===== config.mk =====
export PLATFORM = asap7
export DESIGN_NAME = dma_engine_flat
export DESIGN_NICKNAME = d
export VERILOG_FILES = /design/src/rtl/bus_pkg.sv /design/src/rtl/dma_engine_if.sv /design/src/rtl/dma_engine.sv /design/src/flat_wrapper.sv
export SDC_FILE = /design/constraint.sdc
export NUM_CORES = 1
export LEC_CHECK = 0
export ABC_AREA = 0
export CORE_MARGIN = 0.5
export CORE_UTILIZATION = 50
export CORNER = TC
export CTS_CLUSTER_DIAMETER = 15
export CTS_CLUSTER_SIZE = 14
export DETAILED_ROUTE_END_ITERATION = 7
export DONT_BUFFER_PORTS = 1
export MAX_ROUTING_LAYER = M5
export PLACE_DENSITY = 0.7
export SLEW_MARGIN = 20
export SYNTH_ARGS = -nofsm -noshare
export SYNTH_HDL_FRONTEND = slang
export SYNTH_SLANG_ARGS = --single-unit

===== constraint.sdc =====
# times in ps, capacitances in fF
create_clock -name clock -period 297 [get_ports clock]
set_clock_uncertainty 20 [all_clocks]
set_input_delay 44.55 -clock clock [delete_from_list [all_inputs] [get_ports clock]]
set_output_delay 44.55 -clock clock [all_outputs]
set_load 2 [all_outputs]

===== src/rtl/bus_pkg.sv =====
// Shared bus-fabric definitions: DMA FSM state encoding, data width and
// memory-map base addresses used by the interconnect, masters and benches.
package bus_pkg;

    localparam int unsigned BUS_DATA_WIDTH = 32;

    localparam logic [31:0] ROM_BASE  = 32'h0000_0000;
    localparam logic [31:0] RAM_BASE  = 32'h2000_0000;
    localparam logic [31:0] MMIO_BASE = 32'h4000_0000;

    typedef enum logic [2:0] {
        IDLE    = 3'd0,
        RD_ADDR = 3'd1,
        RD_DATA = 3'd2,
        WRITE   = 3'd3,
        DONE    = 3'd4
    } dma_state_t;

endpackage


===== src/rtl/dma_engine_if.sv =====
// Valid/ready read and write channels between a bus master and the fabric.
interface dma_engine_if;
    import bus_pkg::*;

    logic [31:0]               dmaAxiReadAddress;
    logic                      dmaAxiReadValid;
    logic                      dmaAxiReadReady;
    logic [BUS_DATA_WIDTH-1:0] dmaAxiReadData;
    logic                      dmaAxiReadValidData;
    logic                      dmaAxiReadReadyData;
    logic [31:0]               dmaAxiWriteAddress;
    logic                      dmaAxiWriteValid;
    logic                      dmaAxiWriteReady;
    logic [BUS_DATA_WIDTH-1:0] dmaAxiWriteData;
    logic                      dmaAxiWriteValidData;
    logic                      dmaAxiWriteReadyData;

    modport master (
        output dmaAxiReadAddress, dmaAxiReadValid, dmaAxiReadReadyData,
        input  dmaAxiReadReady, dmaAxiReadData, dmaAxiReadValidData,
        output dmaAxiWriteAddress, dmaAxiWriteValid, dmaAxiWriteData, dmaAxiWriteValidData,
        input  dmaAxiWriteReady, dmaAxiWriteReadyData
    );

    modport slave (
        input  dmaAxiReadAddress, dmaAxiReadValid, dmaAxiReadReadyData,
        output dmaAxiReadReady, dmaAxiReadData, dmaAxiReadValidData,
        input  dmaAxiWriteAddress, dmaAxiWriteValid, dmaAxiWriteData, dmaAxiWriteValidData,
        output dmaAxiWriteReady, dmaAxiWriteReadyData
    );

endinterface


===== src/rtl/dma_engine.sv =====
// Single-channel word-granular memory-to-memory copy engine: one read beat
// then one write beat per word over the fabric's valid/ready channels.
module dma_engine
    import bus_pkg::*;
#(
    parameter int unsigned COUNT_WIDTH    = 16,
    parameter int unsigned ADDRESS_STRIDE = 4
) (
    input  logic                   clock,
    input  logic                   resetActiveLow,
    input  logic [31:0]            cfgSourceAddress,
    input  logic [31:0]            cfgDestAddress,
    input  logic [COUNT_WIDTH-1:0] cfgWordCount,
    input  logic                   cfgSourceIncrement,
    input  logic                   cfgDestIncrement,
    input  logic                   cfgStart,
    output logic                   statusBusy,
    output logic                   statusDone,
    dma_engine_if.master           bus
);

    localparam logic [31:0] STRIDE = 32'(ADDRESS_STRIDE);

    dma_state_t                state_q, state_d;
    logic [31:0]               src_q, src_d;
    logic [31:0]               dst_q, dst_d;
    logic [COUNT_WIDTH-1:0]    cnt_q, cnt_d;
    logic                      src_inc_q, src_inc_d;
    logic                      dst_inc_q, dst_inc_d;
    logic [BUS_DATA_WIDTH-1:0] data_q, data_d;
    logic                      aw_done_q, aw_done_d;
    logic                      w_done_q, w_done_d;
    logic                      done_q, done_d;

    always_ff @(posedge clock or negedge resetActiveLow) begin
        if (!resetActiveLow) begin
            state_q   <= IDLE;
            src_q     <= '0;
            dst_q     <= '0;
            cnt_q     <= '0;
            src_inc_q <= 1'b0;
            dst_inc_q <= 1'b0;
            data_q    <= '0;
            aw_done_q <= 1'b0;
            w_done_q  <= 1'b0;
            done_q    <= 1'b0;
        end else begin
            state_q   <= state_d;
            src_q     <= src_d;
            dst_q     <= dst_d;
            cnt_q     <= cnt_d;
            src_inc_q <= src_inc_d;
            dst_inc_q <= dst_inc_d;
            data_q    <= data_d;
            aw_done_q <= aw_done_d;
            w_done_q  <= w_done_d;
            done_q    <= done_d;
        end
    end

    always_comb begin
        state_d   = state_q;
        src_d     = src_q;
        dst_d     = dst_q;
        cnt_d     = cnt_q;
        src_inc_d = src_inc_q;
        dst_inc_d = dst_inc_q;
        data_d    = data_q;
        aw_done_d = aw_done_q;
        w_done_d  = w_done_q;
        done_d    = done_q;

        unique case (state_q)
            IDLE: begin
                if (cfgStart) begin
                    src_d     = cfgSourceAddress;
                    dst_d     = cfgDestAddress;
                    cnt_d     = cfgWordCount;
                    src_inc_d = cfgSourceIncrement;
                    dst_inc_d = cfgDestIncrement;
                    done_d    = 1'b0;
                    state_d   = (cfgWordCount == '0) ? DONE : RD_ADDR;
                end
            end
            RD_ADDR: begin
                if (bus.dmaAxiReadReady) state_d = RD_DATA;
            end
            RD_DATA: begin
                if (bus.dmaAxiReadValidData) begin
                    data_d  = bus.dmaAxiReadData;
                    state_d = WRITE;
                end
            end
            WRITE: begin
                // Address and data handshakes may land in any order; the word
                // retires on the cycle the later of the two completes.
                aw_done_d = aw_done_q | bus.dmaAxiWriteReady;
                w_done_d  = w_done_q  | bus.dmaAxiWriteReadyData;
                if (aw_done_d && w_done_d) begin
                    cnt_d     = cnt_q - COUNT_WIDTH'(1);
                    aw_done_d = 1'b0;
                    w_done_d  = 1'b0;
                    if (src_inc_q) src_d = src_q + STRIDE;
                    if (dst_inc_q) dst_d = dst_q + STRIDE;
                    state_d   = (cnt_q == COUNT_WIDTH'(1)) ? DONE : RD_ADDR;
                end
            end
            DONE: begin
                done_d  = 1'b1;
                state_d = IDLE;
            end
            default: state_d = IDLE;
        endcase
    end

    always_comb begin
        bus.dmaAxiReadAddress    = src_q;
        bus.dmaAxiReadValid      = (state_q == RD_ADDR) || (state_q == RD_DATA);
        bus.dmaAxiReadReadyData  = (state_q == RD_DATA);
        bus.dmaAxiWriteAddress   = dst_q;
        bus.dmaAxiWriteData      = data_q;
        // Address valid stays up until both beats finish so the fabric keeps
        // the write data path routed to this master.
        bus.dmaAxiWriteValid     = (state_q == WRITE);
        bus.dmaAxiWriteValidData = (state_q == WRITE) && !w_done_q;
        statusBusy               = (state_q == RD_ADDR) || (state_q == RD_DATA) ||
                                   (state_q == WRITE);
        statusDone               = done_q;
    end

endmodule


===== src/flat_wrapper.sv =====
// flat-port wrapper written by rule: the top's interface ports become plain ports
module dma_engine_flat import bus_pkg::*;
#(
    parameter int unsigned COUNT_WIDTH    = 16,
    parameter int unsigned ADDRESS_STRIDE = 4
)
  (clock, resetActiveLow, cfgSourceAddress, cfgDestAddress, cfgWordCount, cfgSourceIncrement, cfgDestIncrement, cfgStart, statusBusy, statusDone, bus_dmaAxiReadAddress, bus_dmaAxiReadValid, bus_dmaAxiReadReadyData, bus_dmaAxiReadReady, bus_dmaAxiReadData, bus_dmaAxiReadValidData, bus_dmaAxiWriteAddress, bus_dmaAxiWriteValid, bus_dmaAxiWriteData, bus_dmaAxiWriteValidData, bus_dmaAxiWriteReady, bus_dmaAxiWriteReadyData);
  dma_engine_if bus_i ();
  input  logic clock;
  input  logic resetActiveLow;
  input  logic [31:0] cfgSourceAddress;
  input  logic [31:0] cfgDestAddress;
  input  logic [COUNT_WIDTH-1:0] cfgWordCount;
  input  logic cfgSourceIncrement;
  input  logic cfgDestIncrement;
  input  logic cfgStart;
  output logic statusBusy;
  output logic statusDone;
  output wire logic [$bits(bus_i.dmaAxiReadAddress)-1:0] bus_dmaAxiReadAddress;
  output wire logic [$bits(bus_i.dmaAxiReadValid)-1:0] bus_dmaAxiReadValid;
  output wire logic [$bits(bus_i.dmaAxiReadReadyData)-1:0] bus_dmaAxiReadReadyData;
  input wire logic [$bits(bus_i.dmaAxiReadReady)-1:0] bus_dmaAxiReadReady;
  input wire logic [$bits(bus_i.dmaAxiReadData)-1:0] bus_dmaAxiReadData;
  input wire logic [$bits(bus_i.dmaAxiReadValidData)-1:0] bus_dmaAxiReadValidData;
  output wire logic [$bits(bus_i.dmaAxiWriteAddress)-1:0] bus_dmaAxiWriteAddress;
  output wire logic [$bits(bus_i.dmaAxiWriteValid)-1:0] bus_dmaAxiWriteValid;
  output wire logic [$bits(bus_i.dmaAxiWriteData)-1:0] bus_dmaAxiWriteData;
  output wire logic [$bits(bus_i.dmaAxiWriteValidData)-1:0] bus_dmaAxiWriteValidData;
  input wire logic [$bits(bus_i.dmaAxiWriteReady)-1:0] bus_dmaAxiWriteReady;
  input wire logic [$bits(bus_i.dmaAxiWriteReadyData)-1:0] bus_dmaAxiWriteReadyData;
  assign bus_dmaAxiReadAddress = bus_i.dmaAxiReadAddress;
  assign bus_dmaAxiReadValid = bus_i.dmaAxiReadValid;
  assign bus_dmaAxiReadReadyData = bus_i.dmaAxiReadReadyData;
  assign bus_i.dmaAxiReadReady = bus_dmaAxiReadReady;
  assign bus_i.dmaAxiReadData = bus_dmaAxiReadData;
  assign bus_i.dmaAxiReadValidData = bus_dmaAxiReadValidData;
  assign bus_dmaAxiWriteAddress = bus_i.dmaAxiWriteAddress;
  assign bus_dmaAxiWriteValid = bus_i.dmaAxiWriteValid;
  assign bus_dmaAxiWriteData = bus_i.dmaAxiWriteData;
  assign bus_dmaAxiWriteValidData = bus_i.dmaAxiWriteValidData;
  assign bus_i.dmaAxiWriteReady = bus_dmaAxiWriteReady;
  assign bus_i.dmaAxiWriteReadyData = bus_dmaAxiWriteReadyData;
  dma_engine #(.COUNT_WIDTH(COUNT_WIDTH), .ADDRESS_STRIDE(ADDRESS_STRIDE)) u_core (.clock(clock), .resetActiveLow(resetActiveLow), .cfgSourceAddress(cfgSourceAddress), .cfgDestAddress(cfgDestAddress), .cfgWordCount(cfgWordCount), .cfgSourceIncrement(cfgSourceIncrement), .cfgDestIncrement(cfgDestIncrement), .cfgStart(cfgStart), .statusBusy(statusBusy), .statusDone(statusDone), .bus(bus_i));
endmodule

==> flow_summary.toml, run 1 <==
[hold_path]
min_from = "cfgDestAddress[15]"
min_path_cells = 4
worst_hold_path_type = "in -> reg"
min_to = "u_core.bus.dmaAxiWriteAddress[15]"

[timing]
setup_ws_ps = -28.8
fmax_mhz = 3070
fin_crit_ps = 326
finalHoldViolCount = 0
relSlewSlack_pct = 76.2
maxSlewViolCount = 0
rsz0062_at_grt = "true"
period_share_pct = 110
worstMarginPinSlew_ps = 76.3
finalSetupViolations = 81

[final_layout]
layout.cells.non_filler = 1626
fillerInstances = 883
seq_area_um2 = 45.5
nets = 1626
multi_input_area_um2 = 55.4
syn2layout_area_growth_pct = 56.5
antenna_cells = 0
drive_gt1_share_pct = 49.2

[critical_path]
critPathRequiredTime_ps = 342
path_common_cell = "AO21x1"
regToRegStartpoint = "u_core.state_q[2]"
path_class = "reg -> reg"
ff2ff_path_depth = 7
slowest_delay_ps = 75
cp_cell_sequence = "INVx6 -> OR3x1 -> BUFx5 -> BUFx10 -> AO21x1 -> AOI21x1 -> AO21x1"
crit_family = "buffers and inverters"
rrSetupSlack_ps = -29
crit_buf_inv = 3
arrival_ps = 371
timing.rr.end = "u_core.cnt_q[7]"
slowest_stage = "DFFASRHQNx1"
critPathMaxFanout = 36
crit_path_end_kind = "flip-flop"
startpoint_type = "flip-flop"

[placed_design]
port_buffers = 0
dp_slack_ps = -12.6
gp_congestion = 0.612
post-dp-hpwl_mm = 1.90
dp_cells = 1133

[yosys]
yosysSeqAreaShare_pct = 41.5
ys_top_cells_by_area = "DFFASRHQNx1 41%, AO21x1 9.0%, INVx1 4.7%"
ys_ff_latch = 120
synth_area_leader_cell = "DFFASRHQNx1"
synth_warnings = 1
synth.avg_cell_area_um2 = 0.134
syn_area_um2 = 110
netlist.area_leader.share_pct = 41.5
ys.flop_type = "DFFASRHQNx1"
ys_types = 42
netlist_instances = 817
async_reset_ff_share_pct = 100

[drt]
wl_mm = 3.54
m2_length_mm = 1.08
vias = 11500
drt-vias-per-instance = 7.06
ant_nets = 0
wl_per_cell_um = 2.18
drtPass1Iterations = 4
wl_m4_um = 506
route.detailed.drc = 0
wl_m3_mm = 1.80
drt_iter0_markers = 247

[die]
die_x_um = 15.8
rows = 54
die_area_um2 = 250
core_um2 = 215
pin_count = 223
die_y_um = 15.8
start_util_pct = 51.0

[cts]
clock_sinks = 120
cts_tree = "built"
cts_buffer_depth = 2
numCtsBuffers = 17
clock_latency_ps = 85
clk_pin_slew_ps = 16
htreeDepth = 4
root_buffer = "BUFx4"

[power]
p_leak_uw = 0.142
ir_drop_mv = 7.78
p_per_area_nw_per_um2 = 22900

[run_status]
violations = "setup timing"
status = "finished with violations"

[run]
cap_violations = 0

[global_route]
grt_usage_pct = 19.2
grt_pass1_vias = 9555
grt_pass1_wl_mm = 4.74
grt_max_degree = 121
gr-total-overflow = 0
==> stage by stage <==
step                      total power (µW)  instance area [µm²]  utilization, %  hold WS, ps  setup TNS [ps]
final                                 3930                  172            79.9         3.74           -1256
after global routing                  4040                  172            79.9        0.513           -1709
after CTS                             3760                  156            72.5        -37.0            -664
after detailed placement              2960                  128            59.5         8.60            -385
after global placement                2950                  128            59.5         8.77            -202
after floorplan                       2540                  116               -         3.39            -612
==> routing by layer <==
metal	vias to the layer above	share of wire [%]	GRT usage (%)
M6	0	0	-
M5	0	4.4	3.99
M3	1151	51	30.1
M2	6007	31	33.5
M4	173	14	4.73
M7	-	0	-
M1	4149	-	-
==> worst max-delay path by stage <==
stage                     cells after the start  slack (ps)                               end                             from
after floorplan                               6         -41  u_core.bus.dmaAxiReadAddress[29]  u_core.bus.dmaAxiReadAddress[3]
after global routing                          4         -35              bus_dmaAxiWriteValid                u_core.state_q[2]
final                                         7         -29                   u_core.cnt_q[7]                u_core.state_q[2]
after detailed placement                      7         -13   u_core.bus.dmaAxiReadAddress[8]                u_core.state_q[2]
after CTS                                     4         -25              bus_dmaAxiWriteValid                u_core.state_q[2]
after global placement                        6         -10  u_core.bus.dmaAxiReadAddress[13]                u_core.state_q[0]
==> Yosys cell counts (all sizes together) (15+ instances only) <==
library cell and number:
DFFASRHQN 120, INV 119, AO21 113, BUF 53
NOR2 43, OR3 40, OR4 36, OA21 35
AOI21 30, OAI21 26, OAI22 25, AND3 24
AND2 23, AOI22 22, OR2 20, AO22 18
NAND2 15, OR5 15
==> flip-flops by register name (all words and copies together) (netlist names) <==
name	count
u_core.aw_done_q	1
u_core.src_inc_q	1
u_core.statusDone	1
u_core.bus.dmaAxiWriteAddress	32
u_core.w_done_q	1
u_core.dst_inc_q	1
u_core.bus.dmaAxiWriteData	32
u_core.bus.dmaAxiReadAddress	32
u_core.cnt_q	16
u_core.state_q	3
==> power by group <==
| group | leakage (µW) | switching, µW | internal, µW |
|---|---|---|---|
| registers | 0.0210 | 180 | 822 |
| clock network | 0.00700 | 228 | 284 |
| logic | 0.114 | 1240 | 1180 |
==> cells by family (layout without fill, tap and decap cells) <==
group / Yosys count / after routing / synth area share [%]
flops: 120 / 120 / 41.5
buf+inv: 172 / 754 / 8.90
other cells: 1 / 120 / 0.0399
simple gates: 230 / 230 / 19.7
compound gates: 293 / 293 / 29.7
xor+xnor: 1 / 1 / 0.146
==> worst min-delay path, cell delays in order <==
cell and delay (ps):
BUFx2 15, BUFx2 18, OA21x2 22, OA21x2 22
==> area by class of cell <==
| cell class | instances | share of cell area [%] |
|---|---|---|
| well taps | 108 | 1.83 |
| clock inverters | 13 | 0.671 |
| clock buffers | 19 | 2.20 |
| inverters | 119 | 3.12 |
| repair buffers | 603 | 30.4 |
| multi-input cells | 524 | 32.2 |
| tie cells | 120 | 3.06 |
| flip-flops and latches | 120 | 26.5 |
==> timing repair <==
item	4_1_cts	5_1_grt
hold buffers	240	167
endpoints found under the setup margin	91	104
cloned	13	3
setup buffers	22	16
hold endpoints to repair	240	120
pin swaps	28	9
==> placed cells by master, fill, tap and decap left out, types with 22 or more instances in the layout <==
master and count:
AND3x1 22, AO21x1 110, AOI21x1 30, AOI22x1 22, BUFx2 406, BUFx3 146, BUFx6f 26, DFFASRHQNx1 120
INVx1 115, NOR2x1 43, OA21x2 35, OAI21x1 26, OAI22x1 25, OR3x1 39, OR4x1 32, TIEHIx1 120
No activity file was read; power rests on OpenSTA's default activity.
==> run 2, diff against run 1 <==
- BUFFER_PORTS_ARGS: unset -> -buffer_cell BUFx4_ASAP7_75t_R
- CORE_UTILIZATION: 50 -> 49
- DONT_BUFFER_PORTS: 1 -> unset
- PLACE_DENSITY: 0.7 -> 0.78
==> run 2 against run 1 <==
Net effect:
- the run still ends with setup timing unresolved
- clock power up 4%
- critical path depth is 1 lower
- first-iteration DRC count up 0.81%
- fmax is 5.6% lower
- sequential share of layout area shrank 1.9 points
- wire length increased by 3.8%
==> flow_summary.toml, run 2 (synthesis results as in run 1) <==
[timing]
setup_ws_ps = -48.1
relSlewSlack_pct = 46.8
holdWs_ps = 4.14
finalHoldViolCount = 0
fmax_mhz = 2900
worstMarginPinSlew_ps = 170
period_share_pct = 116
maxSlewViolCount = 0
rsz0062_at_grt = "true"
finalSetupViolations = 90
fin_crit_ps = 345

[critical_path]
ff2ff_path_depth = 11
crit_path_end_kind = "output port"
arrival_ps = 281
critPathRequiredTime_ps = 232
startpoint_type = "flip-flop"
critPathMaxFanout = 3
path_class = "reg -> out"

[drt]
wl_mm = 3.67
route.detailed.drc = 0
wl_per_cell_um = 2.18
drt-vias-per-instance = 6.93
ant_nets = 0
drtPass1Iterations = 4
vias = 11700
drt_iter0_markers = 249

[cts]
root_buffer = "BUFx4"
numCtsBuffers = 17
htreeDepth = 4
cts_tree = "built"
cts_buffer_depth = 2
clock_latency_ps = 85
clock_sinks = 120
clk_pin_slew_ps = 16

[global_route]
grt_pass1_vias = 10800
grt_pass1_wl_mm = 5.41
grt_max_degree = 36
gr-usage-m3_pct = 35.7
grt_usage_pct = 21.2
m2_usage_pct = 35.9
gr-total-overflow = 0
busiest_layer = "M2"
grt_use_m4_pct = 4.38

[power]
p_leak_uw = 0.160
ir_drop_mv = 8.68
p_per_area_nw_per_um2 = 24400

[final_layout]
antenna_cells = 0
syn2layout_area_growth_pct = 68.4
layout_common_cells = "230 x BUFx2, 219 x BUFx4, 140 x BUFx3"
drive_gt1_share_pct = 51.6
nets = 1685
final_common_cell = "BUFx2"

[die]
start_util_pct = 49.6
die_x_um = 16.0
die_area_um2 = 255
rows = 55
die_y_um = 16.0
pin_count = 223
core_um2 = 221

[placed_design]
dp_slack_ps = -10.5
port_buffers = 222
post-dp-hpwl_mm = 2.09
gp_congestion = 0.614

[hold_path]
min_path_cells = 4
worst_hold_path_type = "in -> reg"

[run_status]
violations = "setup timing"
status = "finished with violations"

[run]
cap_violations = 0
-- run 2: final cells by class --
| type | count | area (µm²) |
|---|---|---|
| clock buffer | 19 | 3.78 |
| clock inverter | 13 | 1.97 |
| fill | 841 | 36.6 |
| inverter | 119 | 5.45 |
| multi-input combinational | 524 | 55.3 |
| sequential | 120 | 45.5 |
| tap | 110 | 3.21 |
| tie | 120 | 5.25 |
| timing repair buffer | 662 | 64.3 |
-- run 2: what timing repair did --
| action | in CTS | in global routing |
|---|---|---|
| gates resized for setup | 94 | 50 |
| setup buffers | 36 | 13 |
| setup endpoints to repair | 61 | 120 |
| endpoints found under the hold margin | 152 | 64 |
| gates cloned | 17 | 0 |
| hold buffers | 187 | 42 |
| pin swaps | 56 | 34 |
-- run 2: worst paths after layout --
kind	from	to	slack, ps
max	u_core.state_q[2]	bus_dmaAxiWriteValidData	-48
min	cfgWordCount[14]	u_core.cnt_q[14]	4
max reg2reg	u_core.state_q[2]	u_core.cnt_q[4]	-43
min reg2reg	u_core.bus.dmaAxiWriteAddress[30]	u_core.bus.dmaAxiWriteAddress[30]	43
max in group asynchronous	resetActiveLow	u_core.bus.dmaAxiWriteData[17]	165
min in group asynchronous	resetActiveLow	u_core.bus.dmaAxiWriteData[20]	15
-- run 2: critical path: stages, from the launching register on --
cell and delay, ps:
DFFASRHQNx1 77, INVx6 12, OR3x2 40, INVx4 14
BUFx12f 18, AND2x4 18, BUFx6f 15
-- run 2: power breakdown --
part,switching (µW),internal (µW)
Sequential,185,822
Combinational,1340,1620
Clock,241,290
Total,1770,2740
-- run 2: stage by stage --
step	total power [µW]	setup TNS (ps)	std cells	instance area [µm²]	utilization (%)
detailed placement	3360	-189	1366	151	68.2
finish	4500	-2341	1687	185	83.5
global placement	3340	-104	1366	151	68.2
global route	4620	-2932	1687	185	83.5
CTS	4310	-1203	1638	179	80.9
floorplan	2540	-612	936	116	-
-- run 2: routing by layer --
layer | share of wire (%) | wire (µm)
M7 | 0 | 0
M6 | 0 | 0
M5 | 2.8 | 104
M4 | 12 | 450
M3 | 54 | 2000
M2 | 30 | 1110
==> run 3, diff against run 2 <==
- CORE_MARGIN: 0.5 -> 2
==> run 3 against run 2 <==
Net effect:
- non-clock buffer count down 57
- register-to-register slack worse by 5 ps
- design area down 3.8%
- wire length up 0.52%
- first-iteration DRC count up 12%
- global-route usage down 5.7 points
- critical path type unchanged
- fmax down 0.37%
- largest cell class unchanged
- hold slack worse by 0.65 ps
- the run still ends with setup timing unresolved
==> flow_summary.toml, run 3 (synthesis results as in run 1) <==
[cts]
clk_pin_slew_ps = 15
clock_latency_ps = 84
root_buffer = "BUFx4"
cts_tree = "built"
htreeDepth = 4
cts_buffer_depth = 2
clock_sinks = 120
numCtsBuffers = 17

[placed_design]
postPlaceCellArea_um2 = 150
post-dp-hpwl_mm = 2.43
gp_congestion = 0.643
port_buffers = 222

[timing]
setup_ws_ps = -49.4
worstMarginPinSlew_ps = 148
fmax_mhz = 2890
fin_crit_ps = 346
tns_ps = -2313
rsz0062_at_grt = "true"
finalHoldViolCount = 0
maxSlewViolCount = 0
period_share_pct = 117
finalSetupViolations = 84
relSlewSlack_pct = 53.9

[final_layout]
final_common_cell = "BUFx4"
fin_util_pct = 81.8
syn2layout_area_growth_pct = 62.0
fillerInstances = 892
finalInstanceArea_um2 = 178
multi_input_area_um2 = 55.0
antenna_cells = 0
seq_area_um2 = 45.5
layout_common_cells = "218 x BUFx4, 198 x BUFx2, 134 x BUFx3"
nets = 1628
drive_gt1_share_pct = 48.9

[drt]
wl_mm = 3.69
drtPass1Iterations = 4
wl_per_cell_um = 2.27
route.detailed.drc = 0
drt_iter0_markers = 279
ant_nets = 0
wl_m4_um = 493
wl_m3_mm = 1.82
vias = 11200
m2_length_mm = 1.19
drt-vias-per-instance = 6.88

[die]
start_util_pct = 50.5
die_area_um2 = 360
die_y_um = 19.0
core_um2 = 217
rows = 54
die_x_um = 19.0
pin_count = 223

[critical_path]
cp_cell_sequence = "INVx6 -> OR3x1 -> INVx4 -> BUFx12f -> AND2x4 -> BUFx6f"
slowest_stage = "DFFASRHQNx1"
critPathRequiredTime_ps = 232
path_class = "reg -> out"
arrival_ps = 282
regToRegStartpoint = "u_core.state_q[2]"
critPathMaxFanout = 4
slowest_delay_ps = 74
startpoint_type = "flip-flop"
crit_start = "u_core.state_q[2]"
crit_path_end_kind = "output port"
rrSetupSlack_ps = -48

[global_route]
gr-total-overflow = 0
grt_usage_pct = 15.5
grt_pass1_wl_mm = 5.53
grt_max_degree = 57
grt_pass1_vias = 10400

[run]
cap_violations = 0

[hold_path]
worst_hold_path_type = "in -> reg"
min_from = "cfgSourceAddress[5]"

[run_status]
violations = "setup timing"
status = "finished with violations"

[power]
total_power_uw = 4350
ir_drop_mv = 8.43
p_per_area_nw_per_um2 = 24500
p_leak_uw = 0.151
==> run 3: per-stage QoR <==
stage / setup slack [ps] / std cells / hold slack [ps]
after floorplan: -41.1 / 936 / 3.39
after detailed placement: -26.3 / 1348 / 41.6
after global routing: -58.6 / 1626 / 0.142
after global placement: -22.5 / 1348 / 41.7
after CTS: -49.0 / 1607 / 0.517
final: -49.4 / 1626 / 3.49
==> run 3: worst max-delay path: cells and delay by family, from the launching register on <==
kind,cells,cell delay (ps)
AND/OR/NAND/NOR,2,55
flip-flops,1,74
buffers and inverters,4,66
==> run 3: area by class of cell <==
type	count	area share, %
inverter	119	3.03
tie	120	2.95
clock buffer	25	2.72
clock inverter	5	0.221
timing repair buffer	605	32.8
tap	108	1.77
multi-input combinational	524	30.9
sequential	120	25.6
==> run 3: final timing paths <==
kind | depth (start not counted) | end
worst min register to register | 1 | u_core.bus.dmaAxiWriteAddress[30]
max in group asynchronous | 5 | u_core.cnt_q[8]
min in group asynchronous | 5 | u_core.bus.dmaAxiWriteData[23]
worst max-delay path | 6 | bus_dmaAxiWriteValidData
worst min-delay path | 5 | u_core.bus.dmaAxiReadAddress[5]
worst max register to register | 11 | u_core.bus.dmaAxiWriteAddress[6]
==> run 3: per-layer routing <==
layer  vias to the layer above  part of all wire (%)  GRT usage [%]
M3                         950                    49           24.3
M2                        5930                    32           25.7
M1                        4151                     -              -
M7                           -                     0              -
M4                         152                    13           3.97
M5                           0                   5.1           4.02
M6                           0                     0              -
==> run 3: where the power goes <==
group	switching [µW]	total, µW	internal [µW]
Combinational	1300	2810	1510
Clock	199	536	336
Sequential	177	1000	823
==> run 3: timing repair <==
item,CTS,global route
hold endpoints to repair,146,10
gates resized for setup,61,22
setup buffers,31,8
pin swaps,8,13
hold buffers,186,9
setup endpoints to repair,60,90
cloned,13,2
